Note: the PDK is modified. The flow below ran on ASAP7 with modified .lib files, in which the cells' delays, pin capacitances and power were randomly rescaled. The results are therefore not those of the original ASAP7. The other PDK files (.lef, .gds, wire RC) are unchanged.

===== config.mk =====
export PLATFORM = asap7
export DESIGN_NAME = sram_bist
export DESIGN_NICKNAME = d
export VERILOG_FILES = /design/src/rtl/sram_bist_pkg.sv /design/src/rtl/sram_bist_cmp.sv /design/src/rtl/sram_bist.sv
export SDC_FILE = /design/constraint.sdc
export NUM_CORES = 1
export LEC_CHECK = 0
export BUFFER_PORTS_ARGS = -buffer_cell BUFx2_ASAP7_75t_R
export CAP_MARGIN = 20
export CORE_MARGIN = 1.2
export CORE_UTILIZATION = 52
export CORNER = TC
export CTS_BUF_LIST = BUFx16f_ASAP7_75t_R
export DETAILED_ROUTE_END_ITERATION = 12
export GPL_ROUTABILITY_DRIVEN = 0
export HOLD_SLACK_MARGIN = 10.0
export PLACE_DENSITY_LB_ADDON = 0.08
export SETUP_SLACK_MARGIN = 20.0
export SYNTH_ARGS = -nofsm -noshare
export SYNTH_HDL_FRONTEND = slang
export SYNTH_SLANG_ARGS = --single-unit
export TC_NLDM_LIB_FILES = /design/modified/asap7sc7p5t_AO_RVT_TT_nldm_211120.lib /design/modified/asap7sc7p5t_INVBUF_RVT_TT_nldm_220122.lib /design/modified/asap7sc7p5t_OA_RVT_TT_nldm_211120.lib /design/modified/asap7sc7p5t_SIMPLE_RVT_TT_nldm_211120.lib /design/modified/asap7sc7p5t_SEQ_RVT_TT_nldm_220123.lib

===== constraint.sdc =====
# times in ps, capacitances in fF
create_clock -name hclk -period 395 [get_ports hclk]
set_clock_uncertainty 10 [all_clocks]
set_input_delay 39.5 -clock hclk [delete_from_list [all_inputs] [get_ports hclk]]
set_output_delay 39.5 -clock hclk [all_outputs]
set_load 5 [all_outputs]

===== src/rtl/sram_bist_pkg.sv =====
// Shared types and constants for the SRAM March C- self-test controller.
// Element ordering and data-background helpers live here so the FSM reads cleanly.
package sram_bist_pkg;

    typedef enum logic [2:0] {
        ST_IDLE  = 3'd0,
        ST_M0    = 3'd1,
        ST_M1    = 3'd2,
        ST_M2    = 3'd3,
        ST_M3    = 3'd4,
        ST_M4    = 3'd5,
        ST_M5    = 3'd6,
        ST_DRAIN = 3'd7
    } state_e;

    localparam int NUM_ELEM = 6;

    localparam logic [31:0] D0 = 32'h0000_0000;
    localparam logic [31:0] D1 = 32'hFFFF_FFFF;

    // Encoded to match the SRAM's active-low write enable.
    typedef enum logic {
        OP_WRITE = 1'b0,
        OP_READ  = 1'b1
    } op_e;

    function automatic logic [2:0] elem_num(input state_e s);
        case (s)
            ST_M1:   return 3'd1;
            ST_M2:   return 3'd2;
            ST_M3:   return 3'd3;
            ST_M4:   return 3'd4;
            ST_M5:   return 3'd5;
            default: return 3'd0;
        endcase
    endfunction

    function automatic logic is_rw(input state_e s);
        return s inside {ST_M1, ST_M2, ST_M3, ST_M4};
    endfunction

    function automatic logic is_down(input state_e s);
        return s inside {ST_M3, ST_M4};
    endfunction

    // Background expected on the read half of an element (1 = D1).
    function automatic logic read_fill(input state_e s);
        return s inside {ST_M2, ST_M4};
    endfunction

    // Background written by an element (1 = D1).
    function automatic logic write_fill(input state_e s);
        return s inside {ST_M1, ST_M3};
    endfunction

endpackage


===== src/rtl/sram_bist_cmp.sv =====
// One-stage read-data comparator: latches the expected byte alongside the read,
// then flags each byte lane of the returning data that differs from it.
module sram_bist_cmp (
    input  logic        hclk,
    input  logic        hresetn,
    input  logic [63:0] q,
    input  logic [7:0]  expected,
    input  logic        cmp_valid,
    output logic [7:0]  mismatch
);

    logic [7:0] exp_q;
    logic       valid_q;

    always_ff @(posedge hclk or negedge hresetn) begin
        if (!hresetn) begin
            exp_q   <= '0;
            valid_q <= 1'b0;
        end else begin
            exp_q   <= expected;
            valid_q <= cmp_valid;
        end
    end

    always_comb begin
        mismatch = '0;
        for (int i = 0; i < 8; i++) begin
            mismatch[i] = valid_q && (q[8*i +: 8] != exp_q);
        end
    end

endmodule


===== src/rtl/sram_bist.sv =====
// March C- BIST controller for the eight-lane SRAM array; passes functional
// controls through when idle and records the first failing location.
module sram_bist
    import sram_bist_pkg::*;
#(
    parameter int ADDR_W = 13
) (
    input  logic              hclk,
    input  logic              hresetn,
    input  logic              bist_start,
    input  logic              func_sram_w_en,
    input  logic [3:0]        func_bank0_csn,
    input  logic [3:0]        func_bank1_csn,
    input  logic [ADDR_W-1:0] func_sram_addr,
    input  logic [31:0]       func_sram_wdata,
    input  logic [7:0]        sram_q0,
    input  logic [7:0]        sram_q1,
    input  logic [7:0]        sram_q2,
    input  logic [7:0]        sram_q3,
    input  logic [7:0]        sram_q4,
    input  logic [7:0]        sram_q5,
    input  logic [7:0]        sram_q6,
    input  logic [7:0]        sram_q7,
    output logic              sram_w_en,
    output logic [3:0]        bank0_csn,
    output logic [3:0]        bank1_csn,
    output logic [ADDR_W-1:0] sram_addr,
    output logic [31:0]       sram_wdata,
    output logic              bist_busy,
    output logic              bist_done,
    output logic              bist_fail,
    output logic [ADDR_W-1:0] fail_addr,
    output logic [2:0]        fail_elem,
    output logic [7:0]        fail_lanes
);

    localparam logic [ADDR_W-1:0] ADDR_TOP = '1;

    state_e            state;
    state_e            next_elem;
    logic [ADDR_W-1:0] addr;
    logic              phase;
    logic              busy_q;
    op_e               op;
    logic              fill;
    logic              rd_issue;
    logic              step_done;
    logic              last_addr;
    logic [31:0]       bist_wdata;
    logic [2:0]        rd_elem;
    logic [ADDR_W-1:0] rd_addr;
    logic [7:0]        mismatch;

    // NOTE: every always_comb output gets a default first so no path infers a latch.
    always_comb begin
        op = OP_READ;
        if (state == ST_M0 || (is_rw(state) && phase)) begin
            op = OP_WRITE;
        end
    end

    assign fill       = (op == OP_READ) ? read_fill(state) : write_fill(state);
    assign bist_wdata = fill ? D1 : D0;
    assign rd_issue   = (op == OP_READ) && (state inside {ST_M1, ST_M2, ST_M3, ST_M4, ST_M5});
    assign step_done  = is_rw(state) ? phase : 1'b1;
    assign last_addr  = is_down(state) ? (addr == '0) : (addr == ADDR_TOP);
    assign next_elem  = (elem_num(state) == 3'(NUM_ELEM - 1)) ? ST_DRAIN : state_e'(state + 3'd1);

    // NOTE: sequential state uses non-blocking assignments so every flop samples pre-edge values.
    always_ff @(posedge hclk or negedge hresetn) begin
        if (!hresetn) begin
            state     <= ST_IDLE;
            addr      <= '0;
            phase     <= 1'b0;
            busy_q    <= 1'b0;
            bist_done <= 1'b0;
        end else begin
            case (state)
                ST_IDLE: begin
                    if (bist_start) begin
                        state     <= ST_M0;
                        addr      <= '0;
                        phase     <= 1'b0;
                        busy_q    <= 1'b1;
                        bist_done <= 1'b0;
                    end
                end
                ST_DRAIN: begin
                    state     <= ST_IDLE;
                    busy_q    <= 1'b0;
                    bist_done <= 1'b1;
                end
                default: begin
                    if (!step_done) begin
                        phase <= 1'b1;
                    end else begin
                        phase <= 1'b0;
                        if (last_addr) begin
                            state <= next_elem;
                            addr  <= is_down(next_elem) ? ADDR_TOP : '0;
                        end else begin
                            addr  <= is_down(state) ? addr - ADDR_W'(1) : addr + ADDR_W'(1);
                        end
                    end
                end
            endcase
        end
    end

    // Tag each read so the compare a cycle later knows where it came from.
    always_ff @(posedge hclk or negedge hresetn) begin
        if (!hresetn) begin
            rd_elem <= '0;
            rd_addr <= '0;
        end else if (rd_issue) begin
            rd_elem <= elem_num(state);
            rd_addr <= addr;
        end
    end

    sram_bist_cmp u_cmp (
        .hclk      (hclk),
        .hresetn   (hresetn),
        .q         ({sram_q7, sram_q6, sram_q5, sram_q4, sram_q3, sram_q2, sram_q1, sram_q0}),
        .expected  ({8{fill}}),
        .cmp_valid (rd_issue),
        .mismatch  (mismatch)
    );

    // Only the first mismatch is kept; later ones leave the capture alone.
    always_ff @(posedge hclk or negedge hresetn) begin
        if (!hresetn) begin
            bist_fail  <= 1'b0;
            fail_addr  <= '0;
            fail_elem  <= '0;
            fail_lanes <= '0;
        end else if (state == ST_IDLE && bist_start) begin
            bist_fail  <= 1'b0;
            fail_addr  <= '0;
            fail_elem  <= '0;
            fail_lanes <= '0;
        end else if (|mismatch && !bist_fail) begin
            bist_fail  <= 1'b1;
            fail_addr  <= rd_addr;
            fail_elem  <= rd_elem;
            fail_lanes <= mismatch;
        end
    end

    assign bist_busy = busy_q;

    always_comb begin
        sram_w_en  = func_sram_w_en;
        bank0_csn  = func_bank0_csn;
        bank1_csn  = func_bank1_csn;
        sram_addr  = func_sram_addr;
        sram_wdata = func_sram_wdata;
        if (busy_q) begin
            sram_w_en  = logic'(op);
            bank0_csn  = 4'b0000;
            bank1_csn  = 4'b0000;
            sram_addr  = addr;
            sram_wdata = bist_wdata;
        end
    end

endmodule


===== asap7_excerpts/config.mk =====
# From asap7/config.mk (excerpt)
# A value set with ?= is a default, which the design's own settings replace.
export DONT_USE_CELLS          = *x1p*_ASAP7* *xp*_ASAP7*
export DONT_USE_CELLS          += SDF* ICG*
export MIN_ROUTING_LAYER       ?= M2
export MIN_CLK_ROUTING_LAYER   ?= M4
export MAX_ROUTING_LAYER       ?= M7

===== asap7_excerpts/tech.lef =====
# From asap7/lef/asap7_tech_1x_201209.lef (excerpt)
LAYER M2
  TYPE ROUTING ;
  DIRECTION HORIZONTAL ;
  WIDTH 0.018 ;
  PITCH 0.045 0.036 ;
END M2
LAYER M3
  TYPE ROUTING ;
  DIRECTION VERTICAL ;
  PITCH 0.036 ;
  WIDTH 0.018 ;
END M3
LAYER M4
  TYPE ROUTING ;
  DIRECTION HORIZONTAL ;
  PITCH 0.048 ;
  WIDTH 0.024 ;
END M4
LAYER M5
  TYPE ROUTING ;
  DIRECTION VERTICAL ;
  PITCH 0.048 ;
  WIDTH 0.024 ;
END M5
LAYER M6
  TYPE ROUTING ;
  DIRECTION HORIZONTAL ;
  PITCH 0.064 ;
  WIDTH 0.032 ;
END M6
LAYER M7
  TYPE ROUTING ;
  DIRECTION VERTICAL ;
  PITCH 0.064 ;
  WIDTH 0.032 ;
  TYPE ROUTING ;
  DIRECTION VERTICAL ;
END M7
# From asap7/lef/asap7sc7p5t_28_R_1x_220121a.lef (excerpt)
SITE asap7sc7p5t
  CLASS CORE ;
  SIZE 0.054 BY 0.270 ;
END asap7sc7p5t

===== asap7_excerpts/setRC.tcl =====
# From asap7/setRC.tcl (excerpt)
# Resistance in kohm and capacitance in fF, per um of wire. Final timing uses extracted values instead.
set_layer_rc -layer M2 -resistance 4.62311E-02 -capacitance 1.84542E-01
set_layer_rc -layer M3 -resistance 3.63251E-02 -capacitance 1.53955E-01
set_layer_rc -layer M4 -resistance 2.03083E-02 -capacitance 1.89434E-01
set_layer_rc -layer M5 -resistance 1.93005E-02 -capacitance 1.71593E-01
set_layer_rc -layer M6 -resistance 1.18619E-02 -capacitance 1.76146E-01
set_layer_rc -layer M7 -resistance 1.25311E-02 -capacitance 1.47030E-01
set_wire_rc -signal -resistance 3.23151E-02 -capacitance 1.73323E-01
set_wire_rc -clock -resistance 5.13971E-02 -capacitance 1.44549E-01

===== asap7_excerpts/modified/cells.lib =====
/* modified .lib: these are not the original PDK's values */
/* Excerpt of the modified library that the flow read. It holds, for a selection of cell families,
   the type with the most instances after synthesis (run 1). It also covers part of the worst setup
   path after synthesis (run 1). Some of that path's arcs have their delay table, with only the
   index points near the path's slews and loads. Where several tables fit an arc's edges, the
   slowest sets its delay; tables that set no delay on this path are left out. The other tables are
   samples, cut to their first index points. All files have the units and conditions of the first.
   Everything else is left out. */
/* /design/modified/asap7sc7p5t_AO_RVT_TT_nldm_211120.lib (modified) */
library (asap7sc7p5t_AO_RVT_TT_nldm_211120) {
  delay_model : table_lookup;
  capacitive_load_unit (1,ff);
  leakage_power_unit : "1pW";
  time_unit : "1ps";
  voltage_unit : "1V";
  input_threshold_pct_fall : 50;
  input_threshold_pct_rise : 50;
  nom_voltage : 0.7;
  output_threshold_pct_fall : 50;
  output_threshold_pct_rise : 50;
  slew_lower_threshold_pct_fall : 10;
  slew_lower_threshold_pct_rise : 10;
  slew_upper_threshold_pct_fall : 90;
  slew_upper_threshold_pct_rise : 90;
  lu_table_template (delay_template_7x7_x1) {
    variable_1 : input_net_transition;
    variable_2 : total_output_net_capacitance;
  }
  power_lut_template (power_template_7x7_x1) {
    variable_1 : input_transition_time;
    variable_2 : total_output_net_capacitance;
  }
  cell (AO21x1_ASAP7_75t_R) {
    area : 0.08748;
    leakage_power () {
      value : 148.026;
    }
    pin (Y) {
      direction : output;
      function : "(A1 * A2) + (B)";
      max_capacitance : 46.08;
      internal_power () {
        related_pin : "B";
        when : "(!A1 * !A2)";
        rise_power (power_template_7x7_x1) {
          index_1 ("5, 10");
          index_2 ("0.72, 1.44, 2.88");
          values ( \
            "0.108147, 0.112485, 0.116036", \
            "0.103696, 0.107789, 0.11147" \
          );
        }
      }
    }
    pin (A1) {
      direction : input;
      capacitance : 0.533784;
      rise_capacitance : 0.533784;
      fall_capacitance : 0.52558;
    }
    pin (A2) {
      direction : input;
      capacitance : 0.547219;
      rise_capacitance : 0.547219;
      fall_capacitance : 0.546826;
    }
    pin (B) {
      direction : input;
      capacitance : 0.547908;
      rise_capacitance : 0.54193;
      fall_capacitance : 0.547908;
    }
  }
  cell (AO22x1_ASAP7_75t_R) {
    area : 0.13122;
    pin (Y) {
      direction : output;
      function : "(A1 * A2) + (B1 * B2)";
      max_capacitance : 46.08;
      timing () {
        related_pin : "B1";
        timing_sense : positive_unate;
        timing_type : combinational;
        when : "(!A1 * A2 * B2)";
        cell_fall (delay_template_7x7_x1) {
          index_1 ("5, 10, 20");
          index_2 ("0.72, 1.44");
          values ( \
            "27.5092, 31.1852", \
            "29.0069, 32.6796", \
            "32.6915, 36.3675" \
          );
        }
      }
    }
    pin (A1) {
      direction : input;
      capacitance : 0.358355;
      rise_capacitance : 0.358355;
      fall_capacitance : 0.357827;
    }
    pin (A2) {
      direction : input;
      capacitance : 0.392233;
      rise_capacitance : 0.388089;
      fall_capacitance : 0.392233;
    }
    pin (B1) {
      direction : input;
      capacitance : 0.381055;
      rise_capacitance : 0.381055;
      fall_capacitance : 0.375925;
    }
    pin (B2) {
      direction : input;
      capacitance : 0.406504;
      rise_capacitance : 0.406504;
      fall_capacitance : 0.406309;
    }
  }
}
/* /design/modified/asap7sc7p5t_INVBUF_RVT_TT_nldm_220122.lib (modified) */
library (asap7sc7p5t_INVBUF_RVT_TT_nldm_211120) {
  lu_table_template (delay_template_7x7_x1) {
    variable_1 : input_net_transition;
    variable_2 : total_output_net_capacitance;
  }
  power_lut_template (power_template_7x7_x1) {
    variable_1 : input_transition_time;
    variable_2 : total_output_net_capacitance;
  }
  cell (BUFx2_ASAP7_75t_R) {
    area : 0.0729;
    leakage_power () {
      value : 109.141;
    }
    pin (Y) {
      direction : output;
      function : "A";
      max_capacitance : 92.16;
      timing () {
        related_pin : "A";
        timing_sense : positive_unate;
        timing_type : combinational;
        cell_rise (delay_template_7x7_x1) {
          index_1 ("20, 40");
          index_2 ("5.76, 11.52");
          values ( \
            "18.6057, 25.3935", \
            "21.9025, 28.7194" \
          );
        }
      }
      internal_power () {
        related_pin : "A";
        rise_power (power_template_7x7_x1) {
          index_1 ("5, 10");
          index_2 ("1.44, 2.88");
          values ( \
            "0.236358, 0.247661", \
            "0.231401, 0.241766" \
          );
        }
      }
    }
    pin (A) {
      direction : input;
      capacitance : 0.502222;
      rise_capacitance : 0.502222;
      fall_capacitance : 0.502176;
    }
  }
  cell (INVx1_ASAP7_75t_R) {
    area : 0.04374;
    leakage_power () {
      value : 62.9253;
    }
    pin (Y) {
      direction : output;
      function : "!A";
      max_capacitance : 46.08;
    }
    pin (A) {
      direction : input;
      capacitance : 0.725316;
      rise_capacitance : 0.725316;
      fall_capacitance : 0.724987;
    }
  }
  cell (INVx2_ASAP7_75t_R) {
    area : 0.05832;
    pin (Y) {
      direction : output;
      function : "!A";
      max_capacitance : 92.16;
      timing () {
        related_pin : "A";
        timing_sense : negative_unate;
        timing_type : combinational;
        cell_rise (delay_template_7x7_x1) {
          index_1 ("10, 20, 40");
          index_2 ("2.88, 5.76, 11.52");
          values ( \
            "8.83805, 13.3832, 22.4137", \
            "11.7072, 16.4166, 25.3692", \
            "15.866, 21.9708, 31.2842" \
          );
        }
      }
    }
    pin (A) {
      direction : input;
      capacitance : 1.39559;
      rise_capacitance : 1.39559;
      fall_capacitance : 1.39418;
    }
  }
}
/* /design/modified/asap7sc7p5t_OA_RVT_TT_nldm_211120.lib (modified) */
library (asap7sc7p5t_OA_RVT_TT_nldm_211120) {
  lu_table_template (delay_template_7x7_x1) {
    variable_1 : input_net_transition;
    variable_2 : total_output_net_capacitance;
  }
  cell (OA21x2_ASAP7_75t_R) {
    area : 0.10206;
    leakage_power () {
      value : 190.27;
    }
    pin (Y) {
      direction : output;
      function : "(A1 * B) + (A2 * B)";
      max_capacitance : 92.16;
      timing () {
        related_pin : "A1";
        timing_sense : positive_unate;
        timing_type : combinational;
        cell_rise (delay_template_7x7_x1) {
          index_1 ("5, 10");
          index_2 ("1.44, 2.88, 5.76");
          values ( \
            "16.4072, 19.2759, 24.255", \
            "17.5902, 20.457, 25.4299" \
          );
        }
      }
    }
    pin (A1) {
      direction : input;
      capacitance : 0.521403;
      rise_capacitance : 0.514316;
      fall_capacitance : 0.521403;
    }
    pin (A2) {
      direction : input;
      capacitance : 0.549798;
      rise_capacitance : 0.548889;
      fall_capacitance : 0.549798;
    }
    pin (B) {
      direction : input;
      capacitance : 0.538295;
      rise_capacitance : 0.538295;
      fall_capacitance : 0.531204;
    }
  }
}
/* /design/modified/asap7sc7p5t_SIMPLE_RVT_TT_nldm_211120.lib (modified) */
library (asap7sc7p5t_SIMPLE_RVT_TT_nldm_211120) {
  lu_table_template (delay_template_7x7_x1) {
    variable_1 : input_net_transition;
    variable_2 : total_output_net_capacitance;
  }
  cell (AND2x2_ASAP7_75t_R) {
    area : 0.08748;
    leakage_power () {
      value : 139.301;
    }
    pin (Y) {
      direction : output;
      function : "(A * B)";
      max_capacitance : 92.16;
    }
    pin (A) {
      direction : input;
      capacitance : 0.623491;
      rise_capacitance : 0.623491;
      fall_capacitance : 0.606433;
    }
    pin (B) {
      direction : input;
      capacitance : 0.678955;
      rise_capacitance : 0.678572;
      fall_capacitance : 0.678955;
    }
  }
  cell (AND4x1_ASAP7_75t_R) {
    area : 0.10206;
    pin (Y) {
      direction : output;
      function : "(A * B * C * D)";
      max_capacitance : 46.08;
      timing () {
        related_pin : "D";
        timing_sense : positive_unate;
        timing_type : combinational;
        cell_fall (delay_template_7x7_x1) {
          index_1 ("40, 80");
          index_2 ("0.72, 1.44");
          values ( \
            "25.7111, 28.3655", \
            "33.2324, 36.0392" \
          );
        }
      }
    }
    pin (A) {
      direction : input;
      capacitance : 0.76706;
      rise_capacitance : 0.765567;
      fall_capacitance : 0.76706;
    }
    pin (B) {
      direction : input;
      capacitance : 0.712752;
      rise_capacitance : 0.712752;
      fall_capacitance : 0.698108;
    }
    pin (C) {
      direction : input;
      capacitance : 0.708602;
      rise_capacitance : 0.708602;
      fall_capacitance : 0.691556;
    }
    pin (D) {
      direction : input;
      capacitance : 0.732435;
      rise_capacitance : 0.732435;
      fall_capacitance : 0.715695;
    }
  }
  cell (FAx1_ASAP7_75t_R) {
    area : 0.20412;
    leakage_power () {
      value : 207.945;
    }
    pin (CON) {
      direction : output;
      function : "(!A * !B) + (!A * !CI) + (!B * !CI)";
      max_capacitance : 46.08;
      timing () {
        related_pin : "CI";
        timing_sense : negative_unate;
        timing_type : combinational;
        when : "(A * !B)";
        cell_fall (delay_template_7x7_x1) {
          index_1 ("20, 40");
          index_2 ("2.88, 5.76, 11.52");
          values ( \
            "25.669, 39.0755, 66.0191", \
            "30.9127, 44.4809, 71.3631" \
          );
        }
      }
    }
    pin (SN) {
      direction : output;
      function : "(A * B * !CI) + (A * !B * CI) + (!A * B * CI) + (!A * !B * !CI)";
      max_capacitance : 46.08;
    }
    pin (A) {
      direction : input;
      capacitance : 1.71734;
      rise_capacitance : 1.71389;
      fall_capacitance : 1.71734;
    }
    pin (B) {
      direction : input;
      capacitance : 1.87691;
      rise_capacitance : 1.87611;
      fall_capacitance : 1.87691;
    }
    pin (CI) {
      direction : input;
      capacitance : 1.40479;
      rise_capacitance : 1.40276;
      fall_capacitance : 1.40479;
    }
  }
  cell (NAND2x1_ASAP7_75t_R) {
    area : 0.08748;
    leakage_power () {
      value : 132.291;
    }
    pin (Y) {
      direction : output;
      function : "(!A) + (!B)";
      max_capacitance : 46.08;
      timing () {
        related_pin : "A";
        timing_sense : negative_unate;
        timing_type : combinational;
        cell_fall (delay_template_7x7_x1) {
          index_1 ("20, 40");
          index_2 ("0.72, 1.44, 2.88");
          values ( \
            "7.02022, 8.67299, 11.6079", \
            "8.72678, 10.764, 14.1947" \
          );
        }
      }
    }
    pin (A) {
      direction : input;
      capacitance : 1.14861;
      rise_capacitance : 1.14861;
      fall_capacitance : 1.10661;
    }
    pin (B) {
      direction : input;
      capacitance : 1.14878;
      rise_capacitance : 1.14706;
      fall_capacitance : 1.14878;
    }
  }
  cell (NOR2x1_ASAP7_75t_R) {
    area : 0.08748;
    leakage_power () {
      value : 121.453;
    }
    pin (Y) {
      direction : output;
      function : "(!A * !B)";
      max_capacitance : 46.08;
      timing () {
        related_pin : "A";
        timing_sense : negative_unate;
        timing_type : combinational;
        cell_rise (delay_template_7x7_x1) {
          index_1 ("5, 10, 20");
          index_2 ("0.72, 1.44");
          values ( \
            "7.31197, 9.52236", \
            "8.49657, 10.7244", \
            "10.3774, 12.8564" \
          );
        }
      }
    }
    pin (A) {
      direction : input;
      capacitance : 1.00136;
      rise_capacitance : 0.963743;
      fall_capacitance : 1.00136;
    }
    pin (B) {
      direction : input;
      capacitance : 1.01718;
      rise_capacitance : 1.01718;
      fall_capacitance : 1.01471;
    }
  }
  cell (OR4x1_ASAP7_75t_R) {
    area : 0.10206;
    leakage_power () {
      value : 82.609;
    }
    pin (Y) {
      direction : output;
      function : "(A) + (B) + (C) + (D)";
      max_capacitance : 46.08;
      timing () {
        related_pin : "D";
        timing_sense : positive_unate;
        timing_type : combinational;
        cell_fall (delay_template_7x7_x1) {
          index_1 ("10, 20, 40, 80");
          index_2 ("0.72, 1.44");
          values ( \
            "29.0171, 32.142", \
            "30.4527, 33.5936", \
            "33.0801, 36.2119", \
            "36.8508, 40.0804" \
          );
        }
      }
    }
    pin (A) {
      direction : input;
      capacitance : 0.703487;
      rise_capacitance : 0.703487;
      fall_capacitance : 0.699148;
    }
    pin (B) {
      direction : input;
      capacitance : 0.651189;
      rise_capacitance : 0.638467;
      fall_capacitance : 0.651189;
    }
    pin (C) {
      direction : input;
      capacitance : 0.646377;
      rise_capacitance : 0.633694;
      fall_capacitance : 0.646377;
    }
    pin (D) {
      direction : input;
      capacitance : 0.669334;
      rise_capacitance : 0.654655;
      fall_capacitance : 0.669334;
    }
  }
  cell (TIEHIx1_ASAP7_75t_R) {
    area : 0.04374;
    leakage_power () {
      value : 1.15742;
    }
    pin (H) {
      direction : output;
      function : "1";
    }
  }
  cell (XNOR2x2_ASAP7_75t_R) {
    area : 0.16038;
    leakage_power () {
      value : 163.211;
    }
    pin (Y) {
      direction : output;
      function : "(A * B) + (!A * !B)";
      max_capacitance : 92.16;
      timing () {
        related_pin : "A";
        timing_sense : negative_unate;
        timing_type : combinational;
        when : "!B";
        cell_rise (delay_template_7x7_x1) {
          index_1 ("5, 10, 20, 40");
          index_2 ("1.44, 2.88");
          values ( \
            "25.4617, 28.3815", \
            "26.6429, 29.555", \
            "28.8726, 31.7816", \
            "32.4767, 35.3943" \
          );
        }
      }
    }
    pin (A) {
      direction : input;
      capacitance : 0.894843;
      rise_capacitance : 0.890922;
      fall_capacitance : 0.894843;
    }
    pin (B) {
      direction : input;
      capacitance : 0.86512;
      rise_capacitance : 0.86512;
      fall_capacitance : 0.768908;
    }
  }
}
/* /design/modified/asap7sc7p5t_SEQ_RVT_TT_nldm_220123.lib (modified) */
library (asap7sc7p5t_SEQ_RVT_TT_nldm_220123) {
  lu_table_template (delay_template_7x7) {
    variable_1 : input_net_transition;
    variable_2 : total_output_net_capacitance;
  }
  power_lut_template (passive_power_template_7x1) {
    variable_1 : input_transition_time;
  }
  cell (DFFASRHQNx1_ASAP7_75t_R) {
    area : 0.37908;
    leakage_power () {
      value : 210.645;
    }
    pin (QN) {
      direction : output;
      function : "IQN";
      max_capacitance : 46.08;
      timing () {
        related_pin : "CLK";
        timing_sense : non_unate;
        timing_type : rising_edge;
        cell_fall (delay_template_7x7) {
          index_1 ("5, 10");
          index_2 ("0.72, 1.44");
          values ( \
            "43.4225, 48.2504", \
            "44.8431, 49.6821" \
          );
        }
      }
    }
    pin (CLK) {
      direction : input;
      capacitance : 0.536963;
      rise_capacitance : 0.536963;
      fall_capacitance : 0.534871;
      internal_power () {
        when : "(!D * !RESETN * !SETN * !QN)";
        rise_power (passive_power_template_7x1) {
          index_1 ("5, 10");
          values ( \
            "0.312406, 0.309006" \
          );
        }
      }
    }
    pin (D) {
      direction : input;
      capacitance : 0.651548;
      rise_capacitance : 0.651548;
      fall_capacitance : 0.648156;
    }
    pin (RESETN) {
      direction : input;
      capacitance : 0.858156;
      rise_capacitance : 0.858156;
      fall_capacitance : 0.855296;
    }
    pin (SETN) {
      direction : input;
      capacitance : 1.25216;
      rise_capacitance : 1.2496;
      fall_capacitance : 1.25216;
    }
    ff (IQN,IQNN) {
      clear : "!SETN";
      clocked_on : "CLK";
      next_state : "!D";
      preset : "!RESETN";
    }
  }
}

# results with the modified .lib
## After elaboration in Yosys (flattened, before gate mapping)

Index checks and enable logic that the tools add are counted.

- Add/subtract/negate cells: 3
- $mul: 0
- Div/mod/pow operators: 0
- Order comparisons: 0
- Equality and inequality tests: 20
- Shift-type cells: 0
- Muxes and demuxes: 36
- Bitwise logic cells: 1
- Reductions and logical operators: 32

Operator list:

| operator | number |
|---|---|
| 13-bit two-way mux | 8 |
| 32-bit two-way mux | 2 |
| 8-bit inequality test | 8 |
| 13-bit one-hot mux with 2 select lines | 1 |
| 3-bit == test, second input constant | 7 |
| 3-bit two-way mux | 6 |
| 8-bit two-way mux | 2 |
| 3-bit one-hot mux with 5 select lines | 1 |
| 2-bit nonzero test | 7 |
| 13-bit by 1-bit adder with 13-bit output, second input constant | 1 |
| 13-bit == test, second input constant | 1 |
| 13-bit zero test | 1 |
| 13-bit by 1-bit subtractor with 13-bit output, second input constant | 1 |
| 1-bit logical AND | 12 |
| 1-bit two-way mux | 10 |
| 4-bit two-way mux | 2 |
| 8-bit OR reduction | 1 |
| 3-bit by 2-bit == test with 1-bit output, second input constant | 2 |
| 1-bit one-hot mux with 2 select lines | 3 |
| 3-bit one-hot mux with 2 select lines | 1 |
| 3-bit AND reduction | 2 |
| 3-bit nonzero test | 2 |
| 5-bit nonzero test | 1 |
| 2-bit AND reduction | 2 |
| 8 further kinds | 8 |

- Flip-flop bits (word level): 62
- Bits in latches: 0
- RAM bits: 0
- Memory bits (read-only): 0
- Output and inout bits: 81
- Word-level logic and storage cells: 105
- Memories: 0

## Longest topological paths before layout

Gate-level depths: netlist (run 1).

- Word-level depth: 10
- Mapped depth: 13

## Modules after synthesis

Synthesis (run 1) repeated with hierarchy kept, for this count alone.

- Cell total of the unflattened synthesis: 614
- Area total of the unflattened synthesis: 81.342 um^2

Modules (own cells, without submodules):

| module | times used | cells an instance | area an instance (um^2) |
|---|---|---|---|
| sram_bist | 1 | 507 | 63.613 |
| sram_bist_cmp | 1 | 107 | 17.729 |

## Worst setup path after synthesis (run 1)

Ideal clock, no wire load.

- Path kind: register -> register
- From: reg state[2]
- To: reg addr[10]
- Data arrival time: 338.7 ps
- Slack: 29.8 ps
- Cell stages (with the launch flop): 14
- Buffers on the path: 2
- Period minus slack after synthesis: 365.2 ps
- Path through: DFFASRHQNx1 > BUFx2 > INVx2 > NAND2x1 > INVx1 > BUFx2 > FAx1 > AND4x1 > OR3x1 > AO22x1 > OR4x1 > AO22x1 > XNOR2x2 > AO21x2

- Cells in the longest elaborated chain, start to end: 10
- Elaborated cells between the ends (all ways): 27
- Those cells by class: add/sub (1); eq/ne (10); mux (9); bitwise (1); reduce/logical (6)

Ends and longest elaborated chain:

| element | RTL line | source |
|---|---|---|
| start: declaration | sram_bist.sv:39 | `state_e state;` |
| start signal: assignment | sram_bist.sv:99 | `state <= next_elem;` |
| 3-bit == test, or another cell as far along | sram_bist_pkg.sv:28 | `case (s)` |
| 3-bit one-hot mux with 5 select lines | sram_bist_pkg.sv:28 |  |
| 3-bit == test | sram_bist.sv:67 | `assign next_elem = (elem_num(state) == 3'(NUM_ELEM - 1)) ? ST_DRAIN : state_e'(state + 3'd1);` |
| 3-bit two-way mux | sram_bist.sv:67 |  |
| 3-bit == test | sram_bist_pkg.sv:43 | `return s inside {ST_M3, ST_M4};` |
| 2-bit nonzero test | sram_bist_pkg.sv:43 |  |
| 13-bit two-way mux | sram_bist.sv:100 | `addr <= is_down(next_elem) ? ADDR_TOP : '0;` |
| 13-bit two-way mux | sram_bist.sv:98 | `if (last_addr) begin` |
| 13-bit two-way mux | sram_bist.sv:94 | `if (!step_done) begin` |
| 13-bit one-hot mux with 2 select lines | sram_bist.sv:78 | `case (state)` |
| end signal: assignment | sram_bist.sv:100 |  |
| end signal: assignment | sram_bist.sv:102 | `addr <= is_down(state) ? addr - ADDR_W'(1) : addr + ADDR_W'(1);` |
| end: declaration | sram_bist.sv:41 | `logic [ADDR_W-1:0] addr;` |

Several ways; a longest one is shown, not always the timed one. The select of a mux whose other input is x is not followed.
A chain may end at the register's enable or synchronous reset.

## Worst setup path in the final report (run 1)

Ends and elaborated chain as after synthesis.

## The excerpt's cells in the synthesized netlist (run 1)

Instances and area:

| library cell | number | area of all instances (um^2) |
|---|---|---|
| AO21x1 | 74 | 6.474 |
| INVx1 | 67 | 2.931 |
| DFFASRHQNx1 | 62 | 23.503 |
| BUFx2 | 56 | 4.082 |
| NAND2x1 | 43 | 3.762 |
| AND2x2 | 33 | 2.887 |
| OA21x2 | 25 | 2.552 |
| AND4x1 | 21 | 2.143 |
| XNOR2x2 | 17 | 2.726 |
| OR4x1 | 15 | 1.531 |
| NOR2x1 | 10 | 0.875 |
| AO22x1 | 7 | 0.919 |
| FAx1 | 1 | 0.204 |
| INVx2 | 1 | 0.058 |
| TIEHIx1 | 1 | 0.044 |
| types not in the excerpt (24) | 127 | 16.082 |
| all cells | 560 | 70.771 |

## Cell delays on the worst setup path before layout (run 1)

Ideal clock, no wire load.

- Path kind: register -> register
- Launch clock arrival: 0.0 ps

Arcs:

| library cell | arc | edges | slew at the input (ps) | output load (fF) | cell delay (ps) |
|---|---|---|---|---|---|
| DFFASRHQNx1 | CLK to QN | rise to fall | 0.0 | 0.50 | 40.5 |
| BUFx2 | A to Y | fall to fall | 16.0 | 6.42 | 18.7 |
| INVx2 | A to Y | fall to rise | 15.2 | 6.59 | 16.3 |
| NAND2x1 | A to Y | rise to fall | 24.7 | 1.23 | 8.6 |
| INVx1 | A to Y | fall to rise | 9.1 | 3.31 | 14.8 |
| BUFx2 | A to Y | rise to rise | 24.7 | 8.82 | 23.0 |
| FAx1 | CI to CON | rise to fall | 24.9 | 3.34 | 29.1 |
| AND4x1 | D to Y | fall to fall | 45.1 | 0.65 | 26.4 |
| OR3x1 | C to Y | fall to fall | 8.6 | 0.39 | 20.9 |
| AO22x1 | A2 to Y | fall to fall | 7.6 | 2.09 | 34.5 |
| OR4x1 | D to Y | fall to fall | 22.3 | 0.38 | 29.3 |
| AO22x1 | B1 to Y | fall to fall | 8.9 | 0.89 | 29.6 |
| XNOR2x2 | A to Y | fall to rise | 13.8 | 0.55 | 25.7 |
| AO21x2 | A2 to Y | rise to rise | 7.8 | 0.65 | 21.2 |

- Data arrival time: 338.7 ps
- Required time: 368.5 ps
- Slack: 29.8 ps

# results with the modified .lib
==> results of run 1 <==
-- logic make-up (layout without fill, tap and decap cells) --
logic type	after synthesis	after routing	synth area share
buffers and inverters	127	301	0.105
AO/OA/AOI/OAI	166	166	0.262
adder cells (fa/ha/maj)	1	1	0.00288
XOR/XNOR	19	19	0.0431
flip-flops	62	62	0.332
other	1	62	0.000618
AND/OR/NAND/NOR	184	184	0.254
-- stage by stage --
stage / instance area (um2) / cells / utilization
3_3_place_gp: 87.6 / 864 / 0.665
5_1_grt: 91.1 / 879 / 0.692
2_1_floorplan: 73.4 / 621 / -
6_report: 91.1 / 879 / 0.692
3_5_place_dp: 87.6 / 864 / 0.665
4_1_cts: 91.1 / 879 / 0.692
-- cells in the final DEF, fill, tap and decap left out, types with 2 or more instances in the layout --
cell type	synthesis	layout
OA31x2	2	2
INVx2	1	4
AO31x2	3	3
AOI21x1	5	5
NAND3x1	10	10
OAI21x1	4	4
OR2x2	6	6
NOR3x1	7	7
OR4x1	15	15
BUFx2	56	201
OR3x1	14	14
XOR2x2	2	2
OA211x2	24	24
OAI22x1	4	4
OR5x1	2	2
BUFx16f	0	10
OA21x2	25	25
DFFASRHQNx1	62	62
AO221x1	4	4
AO21x1	74	74
AND3x1	21	21
AND4x1	21	21
NAND2x1	43	43
AND2x2	33	33
AOI211x1	5	5
AO211x2	3	3
NOR2x1	10	10
XNOR2x2	17	17
AO22x1	7	7
INVx1	67	68
AND5x1	2	2
TIEHIx1	1	62
AO21x2	2	2
BUFx3	1	17
-- routing by layer --
layer	vias up	track usage	share of wire
M1	2317	-	-
M2	3060	0.208	0.32
M3	434	0.200	0.46
M4	153	0.0468	0.12
M5	0	0.0505	0.098
M6	0	0	0
M7	-	0	0
-- layout make-up --
class	count	share of cell area
clock buffer	10	0.0352
clock inverter	5	0.00336
inverter	68	0.0328
multi-input combinational	370	0.437
sequential	62	0.258
tap	84	0.0269
tie	62	0.0298
timing repair buffer	218	0.177
-- flip-flops by register name, indices dropped and copies added, names as in the netlist, 3 cells and up --
name and flops:
addr 13, fail_addr 13, fail_elem 3, fail_lanes 8, rd_addr 13, rd_elem 3
state 3
-- critical path, cell delays in order, from the launching register on --
cell and delay (ps):
DFFASRHQNx1 52, INVx2 21, NAND2x1 8, BUFx3 14
INVx1 13, FAx1 30, AND4x1 28, OR3x1 21
AO22x1 36, OR4x1 31, AO22x1 31, XNOR2x2 26
AO21x2 22
-- final timing paths --
| check | endpoint | slack (ps) | startpoint |
|---|---|---|---|
| max | addr[10]$_DFFE_PN0P_ | 33 | state[2]$_DFFE_PN0P_ |
| min | fail_addr[5]$_DFFE_PN0P_ | 29 | hresetn |
| max reg2reg | addr[10]$_DFFE_PN0P_ | 33 | state[2]$_DFFE_PN0P_ |
| min reg2reg | addr[2]$_DFFE_PN0P_ | 42 | addr[2]$_DFFE_PN0P_ |
| max in group asynchronous | rd_addr[0]$_DFFE_PN0P_ | 293 | hresetn |
| min in group hclk | phase$_DFFE_PN0P_ | 37 | bist_start |
-- synthesized netlist by cell type, drive strengths merged, types with 2 or more instances --
| library cell | number |
|---|---|
| OAI22 | 4 |
| XOR2 | 2 |
| AO22 | 8 |
| XNOR2 | 17 |
| INV | 68 |
| OR4 | 15 |
| NOR2 | 10 |
| AND4 | 21 |
| OA211 | 24 |
| AOI211 | 5 |
| AOI21 | 5 |
| AO211 | 3 |
| NAND3 | 10 |
| AND2 | 33 |
| OA21 | 25 |
| OR5 | 2 |
| NAND2 | 43 |
| NOR3 | 7 |
| OR2 | 6 |
| OA31 | 2 |
| OAI21 | 4 |
| OR3 | 14 |
| AO21 | 76 |
| AO31 | 3 |
| DFFASRHQN | 62 |
| BUF | 59 |
| AND5 | 2 |
| AO221 | 4 |
| AND3 | 21 |
-- where the power goes --
part           switching (mW)  internal [mW]  leakage (nW)
registers              0.0131          0.141          6.51
logic                   0.102          0.136          72.6
clock network          0.0916          0.243          4.44
==> impl_metrics.ini, run 1 <==
[clock_network]
holdBufCountCts = 0
clock_sinks = 62
clkLatencyLatePin_ps = 26
root_buffer = BUFx16f
cts_buffers = 9
clk_path_buf_depth = 2
htreeDepth = 3
ctsResizeCount = 0
postCtsSetupBuffers = 0
clkSlewWorstSetupHoldPaths_ps = 6
tritoncts = done

[timing]
worst_pin_slew_ps = 209
rsz0062_at_grt = no
slew_headroom = 0.348
drv_slew = 0
fmax_mhz = 2760
whs_ps = 28.7
postLayoutSetupSlackWorst_ps = 33.0
layout_min_cycle_time_ps = 362
setup_violations = 0
hold_viol = 0
fin_crit_sh = 0.916
setup_tns_ps = 0

[route]
wirelength_m2_um = 541
wl_m4_um = 201
post-route-drc-count = 0
wl_per_cell_um = 1.94
dr_wl_m3_um = 790
detail_route.vias_per_cell = 6.78
vias = 5964
drt_iter0_drc = 123
drtAntennaViolNets = 0
wirelength_mm = 1.70
drtPass1Iterations = 4

[layout]
fillers = 720
antennaDiodeCount = 0
syn_to_final_growth_pct = 28.7
seq_area_um2 = 23.5
drive_above_1_share = 0.443
multi_input_area_um2 = 39.8
nNetsFinal = 913

[place]
place_ws_ps = 37.4
numPortBuffers = 201
hpwlAfterDp_mm = 1.36

[run_status]
outcome = completed

[logic_synthesis]
synth_ff_type = DFFASRHQNx1
yosysTopAreaCell = DFFASRHQNx1
synth_cells = 560
synth.top_cell.area_share = 0.332
yosysSeqAreaShare = 0.332
synth.distinct_cells = 39
synthTopCellsByArea = DFFASRHQNx1, AO21x1, BUFx2
async_flop_share = 1.00
syn_avg_cell_area_um2 = 0.126
syn_area_um2 = 70.8
synth-seq-cells = 62
ys_warn_count = 1

[worst_setup_path]
criticalPathCategory = register to register
crit_arrival_ps = 361
cp.required_ps = 394
reg2reg_depth = 12
end_kind = register
path_max_fanout = 11
crit_path_start_kind = register

[grt]
grt_overflow = 0
groute.usage.overall = 0.102
grt_max_degree = 63
grt_pass1_wl_mm = 2.66
grt_pass1_vias = 5774

[pwr]
power.density_nw_per_um2 = 7980
power.total_mw = 0.727
power.leakage_nw = 83.6
ir_worst_vdd_mv = 4.40

[floorplan]
start_util = 0.538
die_width_um = 14.1
die_h_um = 14.1
row_count = 42
dieArea_um2 = 198
num_io_pins = 202
core-area_um2 = 132

[hold_path]
hold_path.class = primary input to async pin

[run]
maxCapViolations = 0
Note: power is estimated with default switching activity, not from simulation.
==> run 2, diff against run 1 <==
- ABC_AREA: unset -> 1
- CORE_UTILIZATION: 52 -> 53
- RECOVER_POWER: unset -> 100
- SLEW_MARGIN: unset -> 25
# results with the modified .lib
==> run 2 against run 1 <==
  * Power increased to 3.1 times the previous value
  * Via count up 11%
  * Area after synthesis rose by 14%
  * Critical path depth is 3 lower
  * Fmax rose by 7.0%
  * Cell count up 17%
  * Die area is 9.9% higher
  * Wire length is 9.3% higher
  * Combinational power increased to 6.4 times the previous value
  * Largest power group is now combinational logic
  * Sequential power increased to 2.8 times the previous value
  * Sequential share of layout area is 2.4 points lower
  * Global-route usage up 0.44 points
==> impl_metrics.ini, run 2 <==
[run_status]
outcome = completed

[timing]
slew_headroom = 0.339
fin_crit_sh = 0.857
layout_min_cycle_time_ps = 338
hold_viol = 0
setup_violations = 0
worst_pin_slew_ps = 212
postLayoutSetupSlackWorst_ps = 56.7
setup_tns_ps = 0
fmax_mhz = 2960
rsz0062_at_grt = no
whs_ps = 26.5
drv_slew = 0

[layout]
nNetsFinal = 1058
antennaDiodeCount = 0
syn_to_final_growth_pct = 24.4
final_area_um2 = 100
reg.largest.list = addr: 13 flops, fail_addr: 13 flops, rd_addr: 13 flops
fillers = 883
layout_commonest_cell = BUFx2
most-common-layout-cells = BUFx2, NAND2x1, INVx1, AO21x1
drive_above_1_share = 0.288

[route]
post-route-drc-count = 0
dr_wl_m3_um = 854
drt_iter0_drc = 132
vias = 6610
drtAntennaViolNets = 0
wl_m4_um = 225
routed.top_layer = M5
wirelength_m2_um = 627
detail_route.vias_per_cell = 6.42
wirelength_mm = 1.86
drtPass1Iterations = 4
wl_per_cell_um = 1.81

[clock_network]
clk_path_buf_depth = 2
postCtsSetupBuffers = 0
clkSlewWorstSetupHoldPaths_ps = 6
htreeDepth = 3
clkLatencyLatePin_ps = 27
ctsResizeCount = 0
cts_buffers = 9
clock_sinks = 62
holdBufCountCts = 0
root_buffer = BUFx16f
tritoncts = done

[logic_synthesis]
synth.distinct_cells = 35
yosysSeqAreaShare = 0.291
ys_warn_count = 1
yosysTopAreaCell = DFFASRHQNx1
async_flop_share = 1.00
synth_most_common_cell = NAND2x1
synth_cells = 695
synth-seq-cells = 62
synthTopCellsByCount = NAND2x1, INVx1, AO21x1, DFFASRHQNx1, OAI21x1
synthTopCellsByArea = DFFASRHQNx1, NAND2x1, OAI21x1
synth.top_cell.area_share = 0.291
synth_ff_type = DFFASRHQNx1
syn_area_um2 = 80.8
syn_avg_cell_area_um2 = 0.116

[run]
maxCapViolations = 0

[place]
numPortBuffers = 201
place_ws_ps = 95.9
place_area_um2 = 97.8
hpwlAfterDp_mm = 1.54

[grt]
groute.usage.overall = 0.107
grt_pass1_vias = 6512
grt_overflow = 0
grt_max_degree = 63
grt_pass1_wl_mm = 3.02

[floorplan]
die_width_um = 14.7
die_h_um = 14.7
core-area_um2 = 149
num_io_pins = 202
row_count = 45
start_util = 0.542
dieArea_um2 = 217

[hold_path]
hold_path.class = primary input to async pin

[worst_setup_path]
path_buf_inv = 4
end_kind = register
cp_slowest_cell = DFFASRHQNx1
crit_path_cell_trace = INVx1, NOR2x2, INVx1, NOR2x1, INVx1, BUFx2, AND3x1, NAND2x1, NAND2x1
path_common_cell = INVx1
criticalPathCategory = register to register
critical_path.top_delay_family = buffers and inverters
crit_arrival_ps = 339
cp.required_ps = 395
path_max_fanout = 30
crit_path_start_kind = register
cpPeakStageDelay_ps = 66

[pwr]
power.leakage_nw = 71.3
power.total_mw = 2.25
clockPowerShare = 0.136
p_comb_frac = 0.673
p_switching_mw = 0.994
seqPwrFrac = 0.191
power.density_nw_per_um2 = 22400
swShare = 0.441
ir_worst_vdd_mv = 6.59
internal-power_mw = 1.26
-- run 2: cell count changes after synthesis, sizes merged, moves of 23 or more --
| cell | delta |
|---|---|
| AND2 | -26 |
| INV | +60 |
| NAND2 | +95 |
| NAND3 | +23 |
| NOR2 | +48 |
| OA211 | -24 |
| OAI21 | +56 |
-- run 2: final cells by class --
type / count / area [um2] / share of cell area
Clock buffer: 9 / 2.89 / 0.0287
Sequential cell: 62 / 23.5 / 0.234
Tap cell: 90 / 2.62 / 0.0261
Clock inverter: 5 / 0.277 / 0.00276
Tie cell: 62 / 2.71 / 0.0270
Timing Repair Buffer: 208 / 15.2 / 0.151
Inverter: 128 / 5.85 / 0.0582
Multi-Input combinational cell: 465 / 47.5 / 0.472
-- run 2: worst paths after layout --
kind                                         from                   endpoint  slack (ps)  cells past startpoint
setup / recovery             state[0]$_DFFE_PN0P_  fail_lanes[2]$_DFFE_PN0P_          57                      9
hold / removal                            hresetn   fail_addr[7]$_DFFE_PN0P_          26                      1
setup reg to reg             state[0]$_DFFE_PN0P_  fail_lanes[2]$_DFFE_PN0P_          57                      9
hold reg to reg            rd_elem[0]$_DFFE_PN0P_     rd_elem[0]$_DFFE_PN0P_          37                      1
max in group asynchronous                 hresetn       addr[12]$_DFFE_PN0P_         291                      1
min in group hclk          rd_elem[0]$_DFFE_PN0P_     rd_elem[0]$_DFFE_PN0P_          37                      1
-- run 2: stage by stage --
| step | util | instances |
|---|---|---|
| after floorplan | - | 756 |
| after CTS | 0.678 | 1029 |
| after detailed placement | 0.657 | 1015 |
| after global placement | 0.657 | 1015 |
| after global routing | 0.675 | 1029 |
| final | 0.675 | 1029 |
-- run 2: cell families after synthesis --
kind of cell	share of synthesized area
xor+xnor	0.0260
buf+inv	0.118
simple gates	0.354
compound gates	0.208
other cells	0.000542
fa+ha+maj	0.00253
flops	0.291
-- run 2: power by group through the flow --
stage / Combinational (mW) / Sequential, mW / Clock, mW
after global placement: 1.52 / 0.432 / 0
after CTS: 1.54 / 0.432 / 0.307
after global routing: 1.58 / 0.436 / 0.315
after detailed placement: 1.54 / 0.434 / 0
after floorplan: 1.42 / 0.397 / 0
final: 1.52 / 0.430 / 0.306
-- run 2: layer usage --
metal	vias to the layer above	global-route usage
M5	0	0.0584
M3	453	0.201
M4	132	0.0478
M7	-	0
M2	3424	0.220
M1	2601	-
M6	0	0
==> run 3, diff against run 2 <==
- MAX_ROUTING_LAYER: unset -> M5
# results with the modified .lib
==> run 3 against run 2 <==
  * Sequential power barely moved
  * First-iteration DRC count fell by 22%
  * Power rose by 0.15%
  * Register-to-register slack got worse by 6 ps
  * Flip-flop and latch count did not move
  * Non-clock buffer count did not move
  * Critical path depth did not move
  * Worst setup slack got worse by 6.1 ps
  * Combinational power barely moved
  * Wire length rose by 0.81%
  * Fmax fell by 1.8%
  * Critical path type unchanged
  * Largest power group unchanged
==> impl_metrics.ini, run 3 (same netlist as run 2, synthesis figures left out) <==
[run_status]
outcome = completed

[timing]
fmax_mhz = 2900
slew_headroom = 0.384
rsz0062_at_grt = no
setup_violations = 0
fin_crit_sh = 0.872
drv_slew = 0
worst_pin_slew_ps = 197
hold_viol = 0
setup_tns_ps = 0
postLayoutSetupSlackWorst_ps = 50.5
layout_min_cycle_time_ps = 344

[clock_network]
clock_sinks = 62
htreeDepth = 3
clkLatencyLatePin_ps = 27
clkSlewWorstSetupHoldPaths_ps = 7
clk_path_buf_depth = 2
postCtsSetupBuffers = 0
ctsResizeCount = 0
cts_buffers = 9
holdBufCountCts = 0
tritoncts = done
root_buffer = BUFx16f

[layout]
antennaDiodeCount = 0
most-common-layout-cells = BUFx2, NAND2x1, INVx1, AO21x1
fin_util = 0.675
drive_above_1_share = 0.289
stdcell_count = 1030
nNetsFinal = 1058
reg.largest.list = addr: 13 flops, fail_addr: 13 flops, rd_addr: 13 flops
final_area_um2 = 101
layout_commonest_cell = BUFx2
syn_to_final_growth_pct = 24.5

[grt]
groute.usage.overall = 0.139
grt_pass1_wl_mm = 2.99
grt_overflow = 0
grt_max_degree = 63
grt_pass1_vias = 6534

[floorplan]
dieArea_um2 = 217
die_width_um = 14.7
num_io_pins = 202
core-area_um2 = 149
start_util = 0.542
die_h_um = 14.7
row_count = 45

[pwr]
power.density_nw_per_um2 = 22400
internal-power_mw = 1.26
p_comb_frac = 0.673
swShare = 0.441
ir_worst_vdd_mv = 6.47
clockPowerShare = 0.136
power.leakage_nw = 71.5
seqPwrFrac = 0.191
p_switching_mw = 0.995

[worst_setup_path]
cpPeakStageDelay_ps = 55
criticalPathCategory = register to register
cp_slowest_cell = DFFASRHQNx1
path_max_fanout = 11
critPathLaunch = state[1]$_DFFE_PN0P_
crit_path_start_kind = register
crit_path_cell_trace = BUFx2, NOR2x1, AND2x2, AO21x2, NOR2x1, INVx1, NOR2x2, INVx3, OAI21x1
cp.required_ps = 393
worstReg2RegStart = state[1]$_DFFE_PN0P_
end_kind = register
crit_arrival_ps = 342
path_common_cell = NOR2x1

[place]
hpwlAfterDp_mm = 1.54
place_ws_ps = 95.8
place_area_um2 = 97.8
dpl.cell_count = 1015
numPortBuffers = 201

[route]
detail_route.vias_per_cell = 6.34
post-route-drc-count = 0
drt_iter0_drc = 103
vias = 6527
drtPass1Iterations = 4
drtAntennaViolNets = 0
wirelength_mm = 1.87
wl_per_cell_um = 1.82

[hold_path]
hold_path.class = primary input to async pin

[run]
maxCapViolations = 0
==> run 3: cell types whose count changed in the layout (fill, tap and decap cells not counted), sizes merged <==
cell / previous run / this run
INV: 133 / 134
==> run 3: power by group through the flow <==
stage	clock, mW	sequential, mW	combinational (mW)
floorplan	0	0.397	1.42
global placement	0	0.432	1.52
detailed placement	0	0.433	1.54
CTS	0.309	0.431	1.54
global route	0.315	0.436	1.58
finish	0.307	0.430	1.52
==> run 3: through the flow <==
stage | hold WS (ps) | total power [mW]
final | 34.8 | 2.26
after global routing | 37.8 | 2.33
after global placement | 35.0 | 1.95
after floorplan | 11.9 | 1.82
after detailed placement | 37.0 | 1.97
after CTS | 36.9 | 2.28
==> run 3: cell type report <==
| class | instances | area (um2) |
|---|---|---|
| repair buffers | 208 | 15.2 |
| fillers | 851 | 48.3 |
| inverters | 128 | 5.83 |
| well taps | 90 | 2.62 |
| clock buffers | 9 | 2.89 |
| tie cells | 62 | 2.71 |
| clock inverters | 6 | 0.321 |
| multi-input cells | 465 | 47.5 |
| flip-flops and latches | 62 | 23.5 |
==> run 3: critical path: cells and delay by family, from the launching register on <==
family          cells  cell delay [ps]
compound gates      2               47
buf+inv             3              102
flops               1               55
simple gates        4              107
==> run 3: final timing paths <==
path	cells after the start	end	slack, ps
setup / recovery	9	addr[10]$_DFFE_PN0P_	51
hold / removal	1	fail_addr[10]$_DFFE_PN0P_	35
setup reg to reg	9	addr[10]$_DFFE_PN0P_	51
hold reg to reg	1	rd_elem[0]$_DFFE_PN0P_	37
max in group asynchronous	1	addr[4]$_DFFE_PN0P_	294
min in group hclk	1	rd_elem[0]$_DFFE_PN0P_	37
==> run 3: metal layers <==
| layer | vias to the layer above | global-route usage | routed length [um] | part of all wire |
|---|---|---|---|---|
| M2 | 3364 | 0.220 | 638 | 0.34 |
| M6 | 0 | - | 0 | 0 |
| M1 | 2602 | - | - | - |
| M5 | 0 | 0.0586 | 155 | 0.083 |
| M4 | 135 | 0.0428 | 204 | 0.11 |
| M3 | 426 | 0.205 | 877 | 0.47 |
| M7 | - | - | 0 | 0 |
